## src/rtl/lint_serial_deser.sv

```systemverilog
// Serial-to-parallel deserializer: SOF beat, DATA_W data beats LSB first, optional even-parity beat.
// Word is held with out_valid until out_ready; input is stalled (in_ready=0) while a word is held.
module lint_serial_deser #(
  parameter int DATA_W    = 8,
  parameter int PARITY_EN = 1
) (
  input  logic              clk,
  input  logic              rst,
  input  logic              in_valid,
  input  logic              in_sof,
  input  logic              in_bit,
  output logic              in_ready,
  output logic              out_valid,
  input  logic              out_ready,
  output logic [DATA_W-1:0] out_data,
  output logic              out_perr,
  output logic              out_abort,
  output logic [7:0]        out_frames
);

  localparam int CW = $clog2(DATA_W + 1);

  typedef enum logic [1:0] {IDLE, DATA, PARITY, HOLD} state_t;

  state_t            state, state_nxt;
  logic [CW-1:0]     count;
  logic [DATA_W-1:0] shreg;
  logic [DATA_W-1:0] word;
  logic              accept;
  logic              start;
  logic              restart;
  logic              data_beat;
  logic              last_data;
  logic              par_beat;
  logic              handshake;
  logic              load_out;

  always_comb begin
    in_ready  = (state != HOLD);
    out_valid = (state == HOLD);
    accept    = in_valid && in_ready;
    start     = accept && in_sof;
    restart   = start && (state == DATA || state == PARITY);
    data_beat = accept && !in_sof && (state == DATA);
    last_data = data_beat && (count == CW'(DATA_W - 1));
    par_beat  = accept && !in_sof && (state == PARITY);
    handshake = out_valid && out_ready;

    // Shift register with the current beat merged in, so the final data beat can load out_data directly.
    word = shreg;
    for (int i = 0; i < DATA_W; i++) begin
      if (data_beat && count == CW'(i)) begin
        word[i] = in_bit;
      end
    end

    state_nxt = state;
    case (state)
      IDLE: begin
        if (start) state_nxt = DATA;
      end
      DATA: begin
        if (start) begin
          state_nxt = DATA;
        end else if (last_data) begin
          state_nxt = (PARITY_EN != 0) ? PARITY : HOLD;
        end
      end
      PARITY: begin
        if (start) begin
          state_nxt = DATA;
        end else if (par_beat) begin
          state_nxt = HOLD;
        end
      end
      HOLD: begin
        if (handshake) state_nxt = IDLE;
      end
      default: state_nxt = IDLE;
    endcase

    load_out = (state != HOLD) && (state_nxt == HOLD);
  end

  always_ff @(posedge clk) begin
    if (rst) begin
      state      <= IDLE;
      count      <= '0;
      shreg      <= '0;
      out_data   <= '0;
      out_perr   <= 1'b0;
      out_abort  <= 1'b0;
      out_frames <= 8'd0;
    end else begin
      state     <= state_nxt;
      out_abort <= restart;
      if (start && state != HOLD) begin
        count <= '0;
        shreg <= '0;
      end else if (data_beat) begin
        count <= count + 1'b1;
        shreg <= word;
      end
      // Output word only changes when a new word is presented.
      if (load_out) begin
        out_data <= word;
        out_perr <= (PARITY_EN != 0) && (^shreg ^ in_bit);
      end
      if (handshake) begin
        out_frames <= out_frames + 8'd1;
      end
    end
  end

endmodule

```

## config.mk

```make
export PLATFORM = asap7
export DESIGN_NAME = lint_serial_deser
export DESIGN_NICKNAME = d
export VERILOG_FILES = /design/src/rtl/lint_serial_deser.sv
export SDC_FILE = /design/constraint.sdc
export NUM_CORES = 1
export LEC_CHECK = 0
export BUFFER_PORTS_ARGS = -buffer_cell BUFx2_ASAP7_75t_R
export CAP_MARGIN = 20
export CELL_PAD_IN_SITES_DETAIL_PLACEMENT = 1
export CELL_PAD_IN_SITES_GLOBAL_PLACEMENT = 1
export CORE_ASPECT_RATIO = 0.75
export CORE_MARGIN = 2.5
export CORE_UTILIZATION = 40
export CORNER = WC
export CTS_BUF_LIST = BUFx4_ASAP7_75t_R
export DETAILED_ROUTE_END_ITERATION = 7
export PLACE_DENSITY = 0.77
export SYNTH_ARGS = -nofsm -noshare
export SYNTH_HDL_FRONTEND = slang
export SYNTH_SLANG_ARGS = --single-unit
```

## constraint.sdc

```tcl
# times in ps, capacitances in fF
create_clock -name clk -period 480 [get_ports clk]
set_input_delay 72 -clock clk [delete_from_list [all_inputs] [get_ports clk]]
set_output_delay 72 -clock clk [all_outputs]
set_load 3 [all_outputs]
```

==> impl_metrics.yaml, run 1 <==
power:
  p_per_area_nw_per_um2: 4070
  leakagePower_nw: 372
  peakVddDrop_v: 0.00154
detailed_routing:
  drc_errors: 0
  viasPerCell: 5.91
  wl_per_cell_um: 1.74
  drt_iter0_drc: 54
  via_count: 1518
  ant_nets: 0
  wl_um: 448
  wl_m4_um: 34
  wl_m2_um: 209
  dr_wl_m3_um: 192
  dr.pass1.iters: 2
worst_setup_path:
  r2r_slack_ps: 54
  startpoint_type: "register"
  cp_max_fo: 8
  timing_worst_setup_path_type: "register to register"
  cp.required_ps: 555
  cp-end-kind: "register"
  crit_arrival_ps: 501
sta:
  tightest_slew_ps: 178
  finalHoldViolations: 0
  finClkSkew_ps: 4.78
  layout_setup_ws_ps: 53.9
  final.setup.tns_ps: 0
  setup_viol: 0
  layout_min_cycle_time_ps: 426
  fin_crit_sh: 0.888
  fmax_ghz: 2.35
  holdWs_ps: 14.6
  rsz0062_at_grt: "no"
  max_slew_margin: 0.445
  final_max_slew_viol_count: 0
yosys:
  synth_ff_type: "DFFHQNx1"
  ys_types: 26
  synthesis.instances: 192
  ys_async_sr_fraction: 0
  netlist_top_cells_count: "32 x DFFHQNx1, 31 x INVx1, 22 x NAND2x1"
  yosys_warnings: 1
  synth_fp_nets: 198
  synth_seq_cells: 32
  synth_top_area_share: 0.392
  netlist_area_um2: 23.8
  synth.most_common_cell: "DFFHQNx1"
  synth_top_cell_by_area: "DFFHQNx1"
  synth_area_leaders: "DFFHQNx1 39%, NAND2x1 8.1%, INVx1 5.7%"
  synth.avg_cell_area_um2: 0.124
  ys_seq_area_frac: 0.392
cells_and_area:
  num_antenna_cells: 0
  nFillCells: 400
  layout.area.seq_um2: 9.33
  drive_above_1_share: 0.384
  multi_input_area_um2: 11.8
  fin_cells: 257
  syn2layout_area_growth_pct: 11.5
  fin_nets: 216
clocking:
  insertion_delay_ps: 79
  clockRootBuffer: "BUFx4"
  cts_resized: 0
  clk_pin_slew_worst_paths_ps: 31
  cts.sinks: 32
  cts_buffer_depth: 2
  cts_buffers: 5
  cts_tree: "built"
  cts_hold_buf: 0
  h-tree-depth: 2
  cts_setup_buffers: 0
floorplan:
  die_w_um: 13.9
  die_h_um: 11.7
  row_count: 23
  die_area_um2: 162
  start_util: 0.432
  pin_count: 26
  fp.coreArea_um2: 55.0
global_route:
  grt_pass1_wl_um: 723
  grt_util_all_layers: 0.0348
  grt_pass1_vias: 1542
  grt_max_degree: 19
  gr-total-overflow: 0
run_status:
  outcome: "finished clean"
placement:
  place_ws_ps: 58.3
  place_inst: 249
  hpwl_um: 353
  port_buffers: 25
  gp_congestion: 0.512
run:
  maxCapViolations: 0
worst_hold_path:
  hp-class: "primary input to register"
## final cells by class
type,instances,share of cell area
repair buffers,26,0.0720
multi-input cells,113,0.445
flip-flops and latches,32,0.352
clock buffers,5,0.0192
well taps,46,0.0506
clock inverters,3,0.00825
inverters,32,0.0533
## power breakdown
part / leakage, nW / internal [mW] / switching [mW]
combinational: 281 / 0.00252 / 0.00321
sequential: 80.4 / 0.0623 / 0.000541
clock: 11.4 / 0.0166 / 0.0223
## cells by family after synthesis
group | Yosys count | share of synthesized area
xor+xnor | 12 | 0.0815
flops | 32 | 0.392
buf+inv | 47 | 0.112
compound gates | 28 | 0.125
simple gates | 73 | 0.289
## registers in the layout (all words and copies together), names as in the netlist
name / count
count: 4
out_abort: 1
out_data: 8
out_frames: 8
out_perr: 1
shreg: 8
state: 2
## per-layer routing
layer | vias up | share of wire | global-route usage
M2 | 798 | 0.47 | 0.0773
M3 | 47 | 0.43 | 0.0626
M6 | 0 | 0 | 0
M1 | 651 | - | -
M4 | 22 | 0.076 | 0.0204
M7 | - | 0 | 0
M5 | 0 | 0.027 | 0.00950
## metrics by stage
step	power, mW	area [µm²]	util
after detailed placement	0.0714	25.8	0.469
after global placement	0.0714	25.8	0.469
after floorplan	0.0703	23.8	-
final	0.108	26.5	0.482
after global routing	0.111	26.5	0.482
after CTS	0.109	26.5	0.482
## final timing paths
kind | to | depth (start not counted) | startpoint
max reg2reg | out_data[7] | 5 | state[1]
max | out_data[7] | 5 | state[1]
min reg2reg | out_data[3] | 2 | out_data[3]
min | state[1] | 2 | rst
## critical path: stages, from the launching register on
cell and delay (ps):
DFFHQNx1 119, NAND2x1 54, OR3x1 70, OR4x2 88, AO21x1 41, OA211x2 49
## placed cells by master, fill, tap and decap left out, types with 2 or more instances in the layout
master	count
AND4x1	3
AND3x1	9
OA211x2	10
AOI21x1	4
NOR2x1	4
BUFx4	5
INVx1	31
NAND2x1	22
AND2x2	12
OA21x2	4
OR4x1	8
OAI21x1	2
BUFx2	25
XOR2x2	3
INVx2	2
DFFHQNx1	32
OR5x2	3
AO21x1	8
OR2x2	3
OR3x1	5
XNOR2x2	8
Note: power is estimated with default switching activity, not from simulation.
==> inputs of run 2 (changes only) <==
- clock period: 480 -> 527 ps (I/O delays scaled with it)
==> impl_metrics.yaml, run 2 (synthesized netlist as in run 1, its figures left out) <==
run_status:
  outcome: "finished clean"
floorplan:
  row_count: 23
  die_w_um: 13.9
  pin_count: 26
  die_h_um: 11.7
  fp.coreArea_um2: 55.0
  start_util: 0.432
  die_area_um2: 162
sta:
  tightest_slew_ps: 239
  final.setup.tns_ps: 0
  layout_min_cycle_time_ps: 427
  holdWs_ps: 24.3
  fmax_ghz: 2.34
  layout_setup_ws_ps: 100
  fin_crit_sh: 0.810
  final_max_slew_viol_count: 0
  finalHoldViolations: 0
  finClkSkew_ps: 4.42
  setup_viol: 0
  rsz0062_at_grt: "no"
  max_slew_margin: 0.253
detailed_routing:
  drt_iter0_drc: 17
  ant_nets: 0
  wl_um: 455
  wl_m4_um: 36
  via_count: 1530
  dr.pass1.iters: 2
  viasPerCell: 6.00
  drc_errors: 0
  dr_wl_m3_um: 196
  wl_m2_um: 212
  wl_per_cell_um: 1.78
worst_hold_path:
  hp-class: "primary input to register"
global_route:
  gr-usage-m2: 0.0782
  grt_max_degree: 19
  gr-usage-m3: 0.0611
  grt_pass1_wl_um: 713
  gr-total-overflow: 0
  m4_usage: 0.0187
  grt_util_all_layers: 0.0338
  busiest_layer: "M2"
  grt_pass1_vias: 1466
power:
  total_power_mw: 0.0975
  p_per_area_nw_per_um2: 3700
  peakVddDrop_v: 0.00147
  leakagePower_nw: 369
cells_and_area:
  syn2layout_area_growth_pct: 10.9
  final_common_cell: "DFFHQNx1"
  layout_common_cells: "32 x DFFHQNx1, 31 x INVx1, 25 x BUFx2"
  reg_top3: "out_data: 8 flops, out_frames: 8 flops, shreg: 8 flops"
  final_area_um2: 26.4
  fin_nets: 215
  layout.area.seq_um2: 9.33
  multi_input_area_um2: 11.8
  nFillCells: 377
  drive_above_1_share: 0.378
  num_antenna_cells: 0
worst_setup_path:
  crit_path_cell_trace: "NAND2x1, OR3x1, OR4x2, AO21x1, OA211x2"
  cp-end-kind: "register"
  cp_slowest_cell: "DFFHQNx1"
  cp_max_fo: 8
  r2r_slack_ps: 100
  startpoint_type: "register"
  timing_worst_setup_path_type: "register to register"
  crit_arrival_ps: 499
  cp.required_ps: 599
  cpPeakStageDelay_ps: 119
clocking:
  insertion_delay_ps: 76
  h-tree-depth: 2
  cts_setup_buffers: 0
  clk_pin_slew_worst_paths_ps: 31
  clockRootBuffer: "BUFx4"
  cts_buffers: 5
  cts_hold_buf: 0
  cts.sinks: 32
  cts_tree: "built"
  cts_buffer_depth: 2
  cts_resized: 0
run:
  maxCapViolations: 0
placement:
  place_ws_ps: 104
  placed_area_um2: 25.7
  gp_congestion: 0.513
  port_buffers: 25
  hpwl_um: 357
[run 2: changes by cell type in the layout (fill, tap and decap cells not counted)]
cell and change:
BUFx3 -1, INVx4 -1, BUFx4 +1, INVx3 -1
[run 2: path summary, 6_finish.rpt]
| kind | from | to | depth (start not counted) |
|---|---|---|---|
| worst max-delay path | state[1] | out_data[7] | 5 |
| worst min-delay path | rst | state[1] | 2 |
| worst max register to register | state[1] | out_data[7] | 5 |
| worst min register to register | out_data[3] | out_data[3] | 2 |
[run 2: stage by stage]
| step | instances | util |
|---|---|---|
| floorplan | 192 | - |
| global placement | 248 | 0.467 |
| detailed placement | 248 | 0.467 |
| CTS | 255 | 0.480 |
| global route | 255 | 0.480 |
| finish | 255 | 0.480 |
[run 2: final cells by class]
type | instances | share of cell area
clock buffers | 6 | 0.0232
clock inverters | 1 | 0.00221
inverters | 32 | 0.0536
multi-input cells | 113 | 0.447
flip-flops and latches | 32 | 0.354
well taps | 46 | 0.0509
repair buffers | 25 | 0.0691
[run 2: per-layer routing]
metal  vias to the layer above  share of wire
M7                           -              0
M3                          61           0.43
M2                         805           0.47
M1                         648              -
M5                           0          0.020
M4                          16          0.079
M6                           0              0
[run 2: report_power, final]
| part | internal, mW | total [mW] | switching [mW] |
|---|---|---|---|
| Combinational | 0.00229 | 0.00553 | 0.00296 |
| Clock | 0.0164 | 0.0346 | 0.0182 |
| Sequential | 0.0568 | 0.0574 | 0.000478 |
[run 2: critical path: cells and delay by family, from the launching register on]
family           cells  cell delay [ps]
AND/OR/NAND/NOR      3              212
flip-flops           1              119
AO/OA/AOI/OAI        2               90
==> inputs of run 3 (changes only) <==
- PLACE_DENSITY: 0.77 -> 0.79
- clock period: 527 -> 392 ps (I/O delays scaled with it)
==> impl_metrics.yaml, run 3 (synthesized netlist as in run 1, its figures left out) <==
run_status:
  outcome: "finished clean"
run:
  maxCapViolations: 0
cells_and_area:
  nFillCells: 390
  multi_input_area_um2: 11.8
  drive_above_1_share: 0.425
  layout.area.seq_um2: 9.33
  num_antenna_cells: 0
  reg_top3: "out_data: 8 flops, out_frames: 8 flops, shreg: 8 flops"
  layout_common_cells: "40 x BUFx2, 32 x DFFHQNx1, 31 x INVx1"
  fin_nets: 232
  final_common_cell: "BUFx2"
  syn2layout_area_growth_pct: 16.6
worst_setup_path:
  crit_arrival_ps: 455
  cp-end-kind: "register"
  cp_max_fo: 8
  worstRegToRegCells: 5
  startpoint_type: "register"
  cp.required_ps: 465
  timing_worst_setup_path_type: "register to register"
clocking:
  cts_tree: "built"
  cts_buffers: 5
  h-tree-depth: 2
  cts_resized: 0
  cts_setup_buffers: 0
  clockRootBuffer: "BUFx4"
  cts_buffer_depth: 2
  insertion_delay_ps: 78
  cts_hold_buf: 0
  cts.sinks: 32
  clk_pin_slew_worst_paths_ps: 29
placement:
  place_ws_ps: 7.05
  gp_congestion: 0.516
  port_buffers: 25
  hpwl_um: 377
floorplan:
  pin_count: 26
  die_h_um: 11.7
  row_count: 23
  die_w_um: 13.9
  die_area_um2: 162
  start_util: 0.432
  fp.coreArea_um2: 55.0
detailed_routing:
  wl_um: 479
  dr.pass1.iters: 2
  via_count: 1627
  viasPerCell: 5.98
  wl_m4_um: 49
  wl_m2_um: 218
  drt_iter0_drc: 33
  drc_errors: 0
  dr_wl_m3_um: 190
  ant_nets: 0
  wl_per_cell_um: 1.76
worst_hold_path:
  hp-class: "primary input to register"
  min_path_cells: 2
global_route:
  grt_max_degree: 19
  grt_util_all_layers: 0.0366
  gr-total-overflow: 0
  grt_pass1_wl_um: 760
  grt_pass1_vias: 1528
sta:
  fmax_ghz: 2.62
  final_max_slew_viol_count: 0
  tightest_slew_ps: 186
  finalHoldViolations: 0
  setup_viol: 0
  fin_crit_sh: 0.972
  max_slew_margin: 0.417
  layout_setup_ws_ps: 10.8
  layout_min_cycle_time_ps: 381
  finClkSkew_ps: 4.20
  final.setup.tns_ps: 0
power:
  peakVddDrop_v: 0.00190
  leakagePower_nw: 398
  p_per_area_nw_per_um2: 4750
-- run 3: changes by cell type in the layout (fill, tap and decap cells not counted) --
cell	change
INVx2	-1
BUFx2	+15
BUFx6f	+1
BUFx3	+1
INVx3	+1
-- run 3: power by group --
part / switching (mW) / leakage, nW / internal (mW) / total [mW]
Combinational: 0.00435 / 307 / 0.00369 / 0.00834
Clock: 0.0243 / 10.6 / 0.0220 / 0.0463
Sequential: 0.000482 / 80.4 / 0.0764 / 0.0770
Total: 0.0291 / 398 / 0.102 / 0.132
-- run 3: worst paths after layout --
check,slack (ps),from,end
setup / recovery,11,state[0],out_data[7]
hold / removal,3,rst,state[1]
setup reg to reg,11,state[0],out_data[7]
hold reg to reg,100,out_data[3],out_data[3]
-- run 3: through the flow --
| stage | power, mW | area [µm²] | hold WS, ps | cells | util |
|---|---|---|---|---|---|
| CTS | 0.132 | 27.6 | 3.06 | 271 | 0.503 |
| detailed placement | 0.0880 | 27.0 | 90.6 | 264 | 0.490 |
| global placement | 0.0879 | 27.0 | 90.6 | 264 | 0.490 |
| floorplan | 0.0860 | 23.8 | 50.1 | 192 | - |
| global route | 0.135 | 27.7 | 1.54 | 272 | 0.504 |
| finish | 0.132 | 27.7 | 3.44 | 272 | 0.504 |
-- run 3: critical path: stages, from the launching register on --
cell and delay [ps]:
DFFHQNx1 107, OR2x6 58, OR3x1 50, OR4x2 73, AO21x1 40, OA211x2 49
-- run 3: cell type report --
class	instances	share of cell area
Inverter	32	0.0516
Clock inverter	1	0.00210
Tap cell	46	0.0484
Clock buffer	6	0.0221
Timing Repair Buffer	42	0.114
Multi-Input combinational cell	113	0.426
Sequential cell	32	0.337
-- run 3: per-layer routing --
metal | vias to the layer above | global-route usage | share of wire
M5 | 0 | 0.0123 | 0.042
M7 | - | 0 | 0
M4 | 24 | 0.0254 | 0.10
M1 | 681 | - | -
M6 | 0 | 0 | 0
M2 | 852 | 0.0845 | 0.46
M3 | 70 | 0.0581 | 0.40
